`config.mk`:
```
export PLATFORM = ihp-sg13g2
export DESIGN_NAME = mm_wb_stage_flat
export DESIGN_NICKNAME = d
export VERILOG_FILES = /design/src/rtl/pipe_pkg.sv /design/src/rtl/mm_wb_stage_if.sv /design/src/rtl/pipe_skid_reg.sv /design/src/rtl/mm_wb_stage.sv /design/src/flat_wrapper.sv
export SDC_FILE = /design/constraint.sdc
export NUM_CORES = 1
export LEC_CHECK = 0
export BUFFER_PORTS_ARGS = -buffer_cell sg13g2_buf_2
export CORE_ASPECT_RATIO = 1.4
export CORE_MARGIN = 22
export CORE_UTILIZATION = 56
export CTS_CLUSTER_DIAMETER = 150
export DETAILED_ROUTE_END_ITERATION = 6
export PLACE_DENSITY_LB_ADDON = 0.15
export SLEW_MARGIN = 40
export SYNTH_ARGS = -nofsm -noshare
export SYNTH_HDL_FRONTEND = slang
export SYNTH_SLANG_ARGS = --single-unit
```
`constraint.sdc`:
```
create_clock -name clk -period 1.3 [get_ports clk]
set_input_delay 0.195 -clock clk [delete_from_list [all_inputs] [get_ports clk]]
set_output_delay 0.195 -clock clk [all_outputs]
set_load 0.1 [all_outputs]
```
`src/rtl/pipe_pkg.sv`:
```
// Shared pipeline definitions: control-bit indices, default widths and the
// default-width MEM/WB payload layout.
package pipe_pkg;

  localparam int unsigned CTRL_REGWRITE = 0;
  localparam int unsigned CTRL_MEMTOREG = 1;

  localparam int unsigned DATA_W = 32;
  localparam int unsigned REG_AW = 5;
  localparam int unsigned CTRL_W = 2;

  typedef struct packed {
    logic [DATA_W-1:0] y;
    logic [DATA_W-1:0] data;
    logic [REG_AW-1:0] dst;
    logic [REG_AW-1:0] rs;
    logic [REG_AW-1:0] rt;
    logic [CTRL_W-1:0] ctrl;
  } mmwb_payload_t;

endpackage

```
`src/rtl/mm_wb_stage_if.sv`:
```
// MEM/WB handshake bundle: memory-stage side (in_*) and writeback side (out_*).
interface mm_wb_stage_if #(
  parameter int unsigned DATA_W = pipe_pkg::DATA_W,
  parameter int unsigned REG_AW = pipe_pkg::REG_AW,
  parameter int unsigned CTRL_W = pipe_pkg::CTRL_W
);
  logic              in_valid;
  logic              in_ready;
  logic [DATA_W-1:0] in_y;
  logic [DATA_W-1:0] in_data;
  logic [REG_AW-1:0] in_dst;
  logic [REG_AW-1:0] in_rs;
  logic [REG_AW-1:0] in_rt;
  logic [CTRL_W-1:0] in_ctrl;
  logic              out_valid;
  logic              out_ready;
  logic [DATA_W-1:0] out_y;
  logic [DATA_W-1:0] out_data;
  logic [REG_AW-1:0] out_dst;
  logic [REG_AW-1:0] out_rs;
  logic [REG_AW-1:0] out_rt;
  logic [CTRL_W-1:0] out_ctrl;
  logic [DATA_W-1:0] out_wdata;

  modport master (
    output in_valid, in_y, in_data, in_dst, in_rs, in_rt, in_ctrl, out_ready,
    input  in_ready, out_valid, out_y, out_data, out_dst, out_rs, out_rt,
           out_ctrl, out_wdata
  );

  modport slave (
    input  in_valid, in_y, in_data, in_dst, in_rs, in_rt, in_ctrl, out_ready,
    output in_ready, out_valid, out_y, out_data, out_dst, out_rs, out_rt,
           out_ctrl, out_wdata
  );
endinterface

```
`src/rtl/pipe_skid_reg.sv`:
```
// Generic valid/ready pipeline register with synchronous flush. SKID=1 adds a
// second entry so in_ready is a register rather than a path from out_ready.
module pipe_skid_reg #(
  parameter int unsigned W    = 8,
  parameter int unsigned SKID = 1
) (
  input  logic         clk,
  input  logic         reset,
  input  logic         flush,
  input  logic         in_valid,
  output logic         in_ready,
  input  logic [W-1:0] in_data,
  output logic         out_valid,
  input  logic         out_ready,
  output logic [W-1:0] out_data
);

  logic         main_valid;
  logic [W-1:0] main_data;
  logic         accept;
  logic         retire;

  assign accept    = in_valid & in_ready;
  assign retire    = main_valid & out_ready;
  assign out_valid = main_valid;
  assign out_data  = main_data;

  if (SKID != 0) begin : g_skid
    logic         skid_valid;
    logic [W-1:0] skid_data;

    assign in_ready = reset & ~skid_valid;

    // Skid only fills while main is stalled, so it is always the younger entry.
    always_ff @(posedge clk) begin
      if (!reset) begin
        main_valid <= 1'b0;
        main_data  <= '0;
        skid_valid <= 1'b0;
        skid_data  <= '0;
      end else if (flush) begin
        main_valid <= 1'b0;
        skid_valid <= 1'b0;
      end else if (!main_valid || retire) begin
        if (skid_valid) begin
          main_valid <= 1'b1;
          main_data  <= skid_data;
          if (accept) skid_data  <= in_data;
          else        skid_valid <= 1'b0;
        end else if (accept) begin
          main_valid <= 1'b1;
          main_data  <= in_data;
        end else begin
          main_valid <= 1'b0;
        end
      end else if (accept) begin
        skid_valid <= 1'b1;
        skid_data  <= in_data;
      end
    end
  end else begin : g_direct
    assign in_ready = reset & (out_ready | ~main_valid);

    always_ff @(posedge clk) begin
      if (!reset) begin
        main_valid <= 1'b0;
        main_data  <= '0;
      end else if (flush) begin
        main_valid <= 1'b0;
      end else if (accept) begin
        main_valid <= 1'b1;
        main_data  <= in_data;
      end else if (retire) begin
        main_valid <= 1'b0;
      end
    end
  end

endmodule

```
`src/rtl/mm_wb_stage.sv`:
```
// MEM/WB stage register: handshaked payload register plus bubble squashing of
// the control bits and the writeback data select.
module mm_wb_stage #(
  parameter int unsigned DATA_W = pipe_pkg::DATA_W,
  parameter int unsigned REG_AW = pipe_pkg::REG_AW,
  parameter int unsigned CTRL_W = pipe_pkg::CTRL_W,
  parameter int unsigned SKID   = 1
) (
  input  logic         clk,
  input  logic         reset,
  input  logic         flush,
  mm_wb_stage_if.slave bus
);
  import pipe_pkg::*;

  typedef struct packed {
    logic [DATA_W-1:0] y;
    logic [DATA_W-1:0] data;
    logic [REG_AW-1:0] dst;
    logic [REG_AW-1:0] rs;
    logic [REG_AW-1:0] rt;
    logic [CTRL_W-1:0] ctrl;
  } payload_t;

  payload_t in_pl;
  payload_t out_pl;
  logic     out_v;

  assign in_pl = '{y: bus.in_y, data: bus.in_data, dst: bus.in_dst,
                   rs: bus.in_rs, rt: bus.in_rt, ctrl: bus.in_ctrl};

  pipe_skid_reg #(
    .W    ($bits(payload_t)),
    .SKID (SKID)
  ) u_reg (
    .clk       (clk),
    .reset     (reset),
    .flush     (flush),
    .in_valid  (bus.in_valid),
    .in_ready  (bus.in_ready),
    .in_data   (in_pl),
    .out_valid (out_v),
    .out_ready (bus.out_ready),
    .out_data  (out_pl)
  );

  // Control is gated by valid so a bubble can never assert RegWrite.
  assign bus.out_valid = out_v;
  assign bus.out_y     = out_pl.y;
  assign bus.out_data  = out_pl.data;
  assign bus.out_dst   = out_pl.dst;
  assign bus.out_rs    = out_pl.rs;
  assign bus.out_rt    = out_pl.rt;
  assign bus.out_ctrl  = out_v ? out_pl.ctrl : '0;
  assign bus.out_wdata = bus.out_ctrl[CTRL_MEMTOREG] ? out_pl.data : out_pl.y;

endmodule

```
`src/flat_wrapper.sv`:
```
// flat-port wrapper written by rule: the top's interface ports become plain ports
module mm_wb_stage_flat import pipe_pkg::*;
#(
  parameter int unsigned DATA_W = pipe_pkg::DATA_W,
  parameter int unsigned REG_AW = pipe_pkg::REG_AW,
  parameter int unsigned CTRL_W = pipe_pkg::CTRL_W,
  parameter int unsigned SKID   = 1
)
  (clk, reset, flush, bus_in_valid, bus_in_y, bus_in_data, bus_in_dst, bus_in_rs, bus_in_rt, bus_in_ctrl, bus_out_ready, bus_in_ready, bus_out_valid, bus_out_y, bus_out_data, bus_out_dst, bus_out_rs, bus_out_rt, bus_out_ctrl, bus_out_wdata);
  mm_wb_stage_if #(.DATA_W(DATA_W), .REG_AW(REG_AW), .CTRL_W(CTRL_W)) bus_i ();
  input  logic clk;
  input  logic reset;
  input  logic flush;
  input wire logic [$bits(bus_i.in_valid)-1:0] bus_in_valid;
  input wire logic [$bits(bus_i.in_y)-1:0] bus_in_y;
  input wire logic [$bits(bus_i.in_data)-1:0] bus_in_data;
  input wire logic [$bits(bus_i.in_dst)-1:0] bus_in_dst;
  input wire logic [$bits(bus_i.in_rs)-1:0] bus_in_rs;
  input wire logic [$bits(bus_i.in_rt)-1:0] bus_in_rt;
  input wire logic [$bits(bus_i.in_ctrl)-1:0] bus_in_ctrl;
  input wire logic [$bits(bus_i.out_ready)-1:0] bus_out_ready;
  output wire logic [$bits(bus_i.in_ready)-1:0] bus_in_ready;
  output wire logic [$bits(bus_i.out_valid)-1:0] bus_out_valid;
  output wire logic [$bits(bus_i.out_y)-1:0] bus_out_y;
  output wire logic [$bits(bus_i.out_data)-1:0] bus_out_data;
  output wire logic [$bits(bus_i.out_dst)-1:0] bus_out_dst;
  output wire logic [$bits(bus_i.out_rs)-1:0] bus_out_rs;
  output wire logic [$bits(bus_i.out_rt)-1:0] bus_out_rt;
  output wire logic [$bits(bus_i.out_ctrl)-1:0] bus_out_ctrl;
  output wire logic [$bits(bus_i.out_wdata)-1:0] bus_out_wdata;
  assign bus_i.in_valid = bus_in_valid;
  assign bus_i.in_y = bus_in_y;
  assign bus_i.in_data = bus_in_data;
  assign bus_i.in_dst = bus_in_dst;
  assign bus_i.in_rs = bus_in_rs;
  assign bus_i.in_rt = bus_in_rt;
  assign bus_i.in_ctrl = bus_in_ctrl;
  assign bus_i.out_ready = bus_out_ready;
  assign bus_in_ready = bus_i.in_ready;
  assign bus_out_valid = bus_i.out_valid;
  assign bus_out_y = bus_i.out_y;
  assign bus_out_data = bus_i.out_data;
  assign bus_out_dst = bus_i.out_dst;
  assign bus_out_rs = bus_i.out_rs;
  assign bus_out_rt = bus_i.out_rt;
  assign bus_out_ctrl = bus_i.out_ctrl;
  assign bus_out_wdata = bus_i.out_wdata;
  mm_wb_stage #(.DATA_W(DATA_W), .REG_AW(REG_AW), .CTRL_W(CTRL_W), .SKID(SKID)) u_core (.clk(clk), .reset(reset), .flush(flush), .bus(bus_i));
endmodule
```
== Word level (Yosys, flattened, before mapping) ==
Index checks and enable logic that the tools add are counted.
Word-level totals
  memories: 0
  flip-flop bits (word level): 164
  memory bits (read-only): 0
  bits in latches: 0
  RAM bits: 0
  bits of input ports: 86
Cells by class
  bitwise logic cells: 6
  equality and inequality tests: 1
  $mul: 0
  muxes and demuxes: 12
  divide/modulo/power cells: 0
  $add $sub $neg: 0
  magnitude comparators: 0
  reductions and logical operators: 7
  shift-type cells: 0
Operators by type and width (number)
  2-to-1 mux 81 bit: 5
  2-to-1 mux 32 bit: 1
  2-to-1 mux 1 bit: 5
  nonzero test 2 bit: 2
  bitwise AND 1 bit: 3
  inverter 1 bit: 3
  AND reduction 3 bit: 1
  2-to-1 mux 2 bit: 1
  inequality test 2 bit (second input constant): 1
  AND reduction 2 bit: 1
  OR reduction 2 bit: 1
  logical NOT 1 bit: 1
  logical OR 1 bit: 1

== Depth between registers and ports, before layout ==
Gate-level depths: netlist of run 1.
  depth in word-level cells: 6
  gate-level depth with buffers: 6

== Hierarchy ==
Synthesis of run 1 repeated with hierarchy kept, for this count alone.
Second synthesis, totals
  cells, all modules: 757
  area, all modules: 16293.3 um^2
By module, submodules not included
  pipe_skid_reg: sequential area each 8034.2 um^2, times used 1, area an instance 15611.1 um^2, cells each 719
  mm_wb_stage: sequential area each 0.0 um^2, times used 1, area an instance 682.2 um^2, cells each 38

== Worst setup path after synthesis of run 1 ==
OpenSTA, ideal clock, no wires.
  path kind: register to output
  start point: register u_core.u_reg.main_valid, in the netlist u_core.u_reg.out_valid
  end point: output bus_out_wdata[0]
  stages on the path, launching flop included: 5
  data arrival time: 1.324 ns
  buffers on the path: 2
  path slack: -0.219 ns
  required time: 1.105 ns
  cell sequence: dfrbpq_1 -> nand2_1 -> buf_1 -> buf_1 -> mux2_1
On the way
  longest elaborated chain between the ends: 2
Ends and longest elaborated chain
  start: declaration: RTL line pipe_skid_reg.sv:18  | logic main_valid;
  start signal: assignment: RTL line pipe_skid_reg.sv:37  | main_valid <= 1'b0;
  start signal: assignment: RTL line pipe_skid_reg.sv:42  | main_valid <= 1'b0;
  start signal: assignment: RTL line pipe_skid_reg.sv:46  | main_valid <= 1'b1;
  2-to-1 mux 2 bit: RTL line mm_wb_stage.sv:54  | assign bus.out_ctrl = out_v ? out_pl.ctrl : '0;
  2-to-1 mux 32 bit: RTL line mm_wb_stage.sv:55  | assign bus.out_wdata = bus.out_ctrl[CTRL_MEMTOREG] ? out_pl.data : out_pl.y;
  end: declaration: RTL line flat_wrapper.sv:30  | output wire logic [$bits(bus_i.out_wdata)-1:0] bus_out_wdata;
Every way passes these cells.

== Worst setup path in the final report of run 1 ==
  start point: register u_core.u_reg.main_valid, in the netlist u_core.u_reg.out_valid
  end point: output bus_out_wdata[5]
The elaborated chain is that of the path after synthesis.

==> results of run 1 <==
[cell type report]
type / count / area, um2 / share of cell area [%]
clock buffers: 50 / 1511 / 6.634
clock inverters: 4 / 21.77 / 0.09556
inverters: 2 / 16.33 / 0.07167
multi-input cells: 555 / 7608 / 33.39
flip-flops and latches: 164 / 8036 / 35.27
tie cells: 164 / 1190 / 5.224
repair buffers: 321 / 4400 / 19.31
[metal layers]
layer / GRT usage [%] / vias to the layer above / routed length, um
Metal5: 0 / - / 21
Metal4: 0 / 4 / 141
Metal3: 14.16 / 39 / 14090
Metal2: 22.76 / 2768 / 17680
Metal1: - / 3553 / -
[kinds of logic after synthesis]
group                  count (synthesis)  share of synthesized area (%)
AO/OA/AOI/OAI                          1                        0.05327
buffers and inverters                143                          8.501
multiplexers                         275                          29.30
AND/OR/NAND/NOR                      279                          14.94
other                                  1                        0.04261
flip-flops                           164                          47.17
[where the power goes]
| part | internal, mW | switching [mW] |
|---|---|---|
| clock | 3.66 | 1.66 |
| sequential | 6.97 | 0.0476 |
| combinational | 0.551 | 0.755 |
[final timing paths]
check                           slack (ns)                               from                                end  cells past startpoint
worst min-delay path                  0.02                     bus_in_data[5]  u_core.u_reg.g_skid.skid_data[22]                      2
worst min register to register        0.38  u_core.u_reg.g_skid.skid_data[20]  u_core.u_reg.g_skid.skid_data[20]                      2
worst max-delay path                 -0.03             u_core.u_reg.out_valid                   bus_out_wdata[5]                      5
worst max register to register        0.07             u_core.u_reg.out_valid   u_core.u_reg.g_skid.skid_data[0]                      7
[placed cells by master, fill, tap and decap left out, drive strengths merged]
master       netlist  final
buf              141    355
mux2             275    275
and2             269    269
tiehi              1    164
dfrbpq           164    164
dlygate4sd3        0     16
inv                2      6
nor2b              4      4
nand2              1      1
a21oi              1      1
or3                1      1
nand4              1      1
or2                1      1
nor2               1      1
and3               1      1
[critical path, delay by kind of cell, from the launching register on]
| kind | cells | cell delay (ns) |
|---|---|---|
| buffers and inverters | 3 | 0.32 |
| muxes | 1 | 0.20 |
| DFF | 1 | 0.18 |
| and+or+nand+nor | 1 | 0.06 |
[sequential cells by signal, summed over array words and instances (netlist names)]
register,count
u_core.u_reg.g_skid.skid_data,81
u_core.u_reg.g_skid.skid_valid,1
u_core.u_reg.out_data,81
u_core.u_reg.out_valid,1
[through the flow]
step | setup TNS [ns] | power (mW) | setup slack [ns] | cells | area (um2)
floorplan | 0 | 7.935 | 0.03772 | 1026 | 18270
global placement | 0 | 8.319 | 0.05518 | 1184 | 20700
detailed placement | -0.4443 | 8.332 | -0.03000 | 1184 | 20700
CTS | -1.808 | 13.68 | -0.07192 | 1245 | 22470
global route | -3.434 | 14.04 | -0.1291 | 1260 | 22780
finish | -0.3459 | 13.65 | -0.02905 | 1260 | 22780
[timing repair]
action                                  4_1_cts  5_1_grt
setup buffers                                 4        3
gates resized for setup                      28       14
endpoints found under the hold margin         3       14
pin swaps                                     2        1
cloned                                        0        0
endpoints found under the setup margin       33      134
hold buffers                                  3       13
==> summary.txt, run 1 <==
CTS
  • Clk root buf: buf_8
  • CTS Sinks: 164
  • CTS tree: done
  • Reg clk slew, reported paths: 0.03 ns
  • Worst-Skew Late Latency: 0.37 ns
  • CTS buffer count: 49
  • Clock Path Buffers: 3
  • H-tree Lvls: 5

GRT
  • GRT Util Overall: 8.989%
  • GRT overflow: 0
  • First-pass GRT wire length: 48840 um
  • Antenna violations before repair: 0
  • Number of global-route vias before repair: 6997
  • Largest net degree at the start of global routing: 17

STA
  • Min cycle time layout: 1.329 ns
  • Tightest Pin Transition: 0.2419 ns
  • Slew margin rel.: 90.35%
  • RSZ-0062 raised after global routing: true
  • F_max: 752.4 MHz
  • Clock skew: 0.006892 ns
  • Max-fanout violation count: 1
  • Fin. max-slew vios: 0
  • Worst setup margin: -0.02905 ns
  • Final setup violating endpoints: 19
  • Hold slack: 0.02209 ns
  • Final Hold Fails: 0
  • Period utilization: 102.2%

Cells and area
  • Post-layout util: 75.99%
  • Fillers: 1209
  • Share of layout cells above drive strength 1: 26.43%
  • Area delta synth->final: 33.77%
  • Ant. Diodes: 0
  • Nets@finish: 1343

Critical path
  • Crit path largest cell delay: 0.20 ns
  • Cell-by-cell trace of the critical path: nand2_2 -> buf_4 -> buf_8 -> mux2_2 -> buf_16
  • Critical path data arrival time: 1.13 ns
  • Critical Path Sink Type: output port
  • CP required: 1.11 ns
  • Critical path startpoint category: flip-flop
  • Critical setup path kind: reg2out
  • Crit-path slowest cell: mux2_2
  • Crit-path max FO: 8

Logic synthesis
  • Cell Area, Synth: 17030 um2
  • Cell count after synthesis: 863
  • Synth area leader: dfrbpq_1
  • Post-synthesis register bit count: 164
  • Post-synth top area share: 47.17%
  • Count leader, synth: mux2_1
  • Yosys cell types: 19
  • Top FF cell, synth: dfrbpq_1
  • Avg Cell Area, Syn: 19.74 um2
  • Yosys warnings: 1
  • Top post-synthesis cells by area: dfrbpq_1, mux2_1, and2_1
  • Commonest cells post-synth: mux2_1, and2_1, dfrbpq_1, buf_1, buf_2
  • Sequential share of the synthesized area: 47.17%

Run status
  • Failing checks: max-fanout violations, negative setup slack
  • Status: finished with violations

Die
  • Core Region: 29980 um2
  • Die X-Extent: 191.4 um
  • Die height: 250.3 um
  • I/O Pins: 201
  • # Taps: 0
  • Initial Util: 56.81%
  • Row Count: 54
  • Full die area: 47910 um2

Run
  • Max-Cap Viols: 0

Place
  • Placer Congestion: 0.5400
  • I/O Buffers: 200
  • Dpl hpwl: 24820 um

Drt
  • DR DRC count: 0
  • Post-DRT Antenna Nets: 0
  • Final WL: 31930 um
  • DR pass1 iterations: 4
  • Vias: 6364
  • DR WL/cell: 25.34 um
  • Vias per cell: 5.051
  • Initial DRC count: 223

Worst hold path
  • Hold Crit Class: in2reg

Power and ir drop
  • Max rail drop VDD: 0.01920 V
  • P_leak: 676.4 nW
  • P per Cell Area: 599.2 nW/um2
Note: power is estimated with default switching activity, not from simulation.
==> run 2, diff against run 1 <==
- ABC_AREA: not set -> 1
- CORE_MARGIN: 22 -> 18
- CORE_UTILIZATION: 56 -> 58
==> summary.txt, run 2 <==
Cells and area
  • Nets@finish: 1850
  • Post-layout util: 75.16%
  • Commonest non-fill, non-tap cell in the layout: nand2_1
  • Fillers: 1509
  • Ant. Diodes: 0
  • Area delta synth->final: 26.92%
  • Reg area: 8036 um2
  • Share of layout cells above drive strength 1: 28.64%
  • Design Area, Final: 24360 um2
  • Most frequent cells in the layout: nand2_1, buf_2, tiehi
  • Multi-input gate area: 8020 um2

Critical path
  • Crit-path slowest cell: dfrbpq_2
  • Worst r2r path cells: 10
  • Crit path largest cell delay: 0.19 ns
  • Largest delay contributor family on the critical path: buffers and inverters
  • WP buf/inv: 4
  • Critical path startpoint category: flip-flop
  • Crit-path max FO: 8
  • Critical path data arrival time: 1.24 ns
  • Cell-by-cell trace of the critical path: nand2_2 -> buf_8 -> buf_16 -> buf_16 -> o21ai_1 -> buf_8
  • Critical Path Sink Type: output port
  • Critical Path Stages: 6
  • CP required: 1.11 ns
  • Critical setup path kind: reg2out

Logic synthesis
  • Synth area leader: dfrbpq_1
  • Main combinational cell family by area after synthesis: simple AND/OR/NAND/NOR gates
  • Yosys cell types: 22
  • Yosys warnings: 1
  • Post-synthesis mux area share: 0%
  • Post-synthesis register bit count: 164
  • Simple-Gate Fraction of Synth Area: 29.90%
  • Commonest cells post-synth: nand2_1, dfrbpq_1, inv_1, buf_1
  • Top FF cell, synth: dfrbpq_1
  • Top post-synthesis cells by area: dfrbpq_1, nand2_1, a21oi_2
  • Avg Cell Area, Syn: 14.23 um2
  • Cell Area, Synth: 19190 um2
  • Compound-cell area share of the yosys netlist: 11.61%
  • Cell count after synthesis: 1349
  • Count leader, synth: nand2_1
  • Post-synth top area share: 41.86%
  • Sequential share of the synthesized area: 41.86%
  • XOR/XNOR Fraction of Synth Area: 0%

Place
  • I/O Buffers: 200
  • Dpl hpwl: 29440 um
  • Placed cell area: 22250 um2
  • Placer Congestion: 0.5152

Power and ir drop
  • Comb pwr share: 12.5%
  • Flop pwr share: 49.8%
  • Clock share of power: 37.7%
  • Switching power: 2.906 mW
  • Sw frac: 20.49%
  • Max rail drop VDD: 0.02431 V
  • Internal power: 11.27 mW
  • P_leak: 691.7 nW
  • P per Cell Area: 582.1 nW/um2

GRT
  • First-pass GRT wire length: 59030 um
  • GRT overflow: 0
  • Antenna violations before repair: 0
  • Largest net degree at the start of global routing: 17
  • GRT Util Overall: 10.63%
  • Number of global-route vias before repair: 9142

Drt
  • Post-DRT Antenna Nets: 0
  • Final WL: 38420 um
  • Vias per cell: 5.108
  • Initial DRC count: 397
  • Vias: 9026
  • DR DRC count: 0
  • DR WL/cell: 21.74 um
  • DR pass1 iterations: 5

Worst hold path
  • Hold Crit Class: in2reg
  • WHS Path Cells: 4

STA
  • Period utilization: 110.4%
  • Min cycle time layout: 1.435 ns
  • F_max: 697.0 MHz
  • Final Hold Fails: 0
  • RSZ-0062 raised after global routing: true
  • Worst setup margin: -0.1346 ns
  • Final setup violating endpoints: 32
  • Slew margin rel.: 90.50%
  • Clock skew: 0.01232 ns
  • Setup TNS: -3.214 ns
  • Max-fanout violation count: 1
  • Fin. max-slew vios: 0
  • Tightest Pin Transition: 0.2381 ns

CTS
  • Hold-fix buffers at CTS: 0
  • CTS buffer count: 49
  • Clk root buf: buf_8
  • Clock Path Buffers: 3
  • H-tree Lvls: 5
  • Reg clk slew, reported paths: 0.03 ns
  • Worst-Skew Late Latency: 0.37 ns
  • CTS Sinks: 164
  • CTS tree: done

Run status
  • Status: finished with violations
  • Failing checks: max-fanout violations, negative setup slack

Die
  • Core Region: 32410 um2
  • Row Count: 56
  • Die height: 251.2 um
  • Die X-Extent: 189.7 um
  • Full die area: 47670 um2
  • # Taps: 0
  • Initial Util: 59.21%
  • I/O Pins: 201

Run
  • Max-Cap Viols: 0
[run 2: cell count changes after synthesis, sizes merged, moves of 2 or more]
cell	change
buf	+35
nand3	+81
nand2	+312
nand2b	+49
o21ai	+32
inv	+118
mux2	-275
nor2	+164
nor3	+2
and2	-269
a21oi	+164
nor2b	+77
[run 2: power groups by stage]
stage / sequential, mW / clock, mW / combinational [mW]
2_1_floorplan: 7.10 / 0 / 1.32
3_3_place_gp: 7.12 / 0 / 1.71
3_5_place_dp: 7.12 / 0 / 1.72
4_1_cts: 7.06 / 5.39 / 1.75
5_1_grt: 7.07 / 5.64 / 1.89
6_report: 7.06 / 5.35 / 1.77
[run 2: cell families after synthesis]
logic type	after synthesis
AO/OA/AOI/OAI	197
buffers and inverters	296
flip-flops	164
other	1
AND/OR/NAND/NOR	691
[run 2: cell type report]
type | count | share of cell area [%]
flip-flops and latches | 164 | 32.99
inverters | 120 | 2.719
repair buffers | 377 | 20.19
clock inverters | 4 | 0.08938
clock buffers | 50 | 6.204
multi-input cells | 888 | 32.92
tie cells | 164 | 4.886
[run 2: repair_timing]
| item | 4_1_cts | 5_1_grt |
|---|---|---|
| gates cloned | 0 | 0 |
| setup buffers | 4 | 0 |
| setup endpoints to repair | 33 | 83 |
| resized for setup | 39 | 30 |
| hold endpoints to repair | 0 | 0 |
| pin swaps | 10 | 8 |
[run 2: metal layers]
metal	vias to the layer above	routed length, um	GRT usage [%]
Metal5	-	0	0
Metal4	0	859	0.02844
Metal3	151	16420	16.52
Metal2	3964	21140	27.25
Metal1	4911	-	-
[run 2: final timing paths]
path	start	end	slack, ns
worst max-delay path	u_core.u_reg.out_valid	bus_out_wdata[17]	-0.13
worst min-delay path	bus_out_ready	u_core.u_reg.g_skid.skid_valid	0.05
worst max register to register	u_core.u_reg.out_valid	u_core.u_reg.g_skid.skid_data[50]	0.04
worst min register to register	u_core.u_reg.g_skid.skid_data[2]	u_core.u_reg.g_skid.skid_data[2]	0.29
[run 2: worst min-delay path, stage by stage]
cell and delay [ns]:
buf_2 0.07, inv_4 0.03, nand2_2 0.05, nor3_1 0.04
[run 2: through the flow]
stage	setup slack, ns	hold slack [ns]	power (mW)	instances
floorplan	-0.2656	0.2664	8.420	1512
global placement	0.1227	0.2765	8.822	1707
detailed placement	-0.06811	0.2807	8.844	1709
CTS	-0.1506	0.02411	14.20	1767
global route	-0.2331	0.01681	14.60	1767
finish	-0.1346	0.04795	14.18	1767
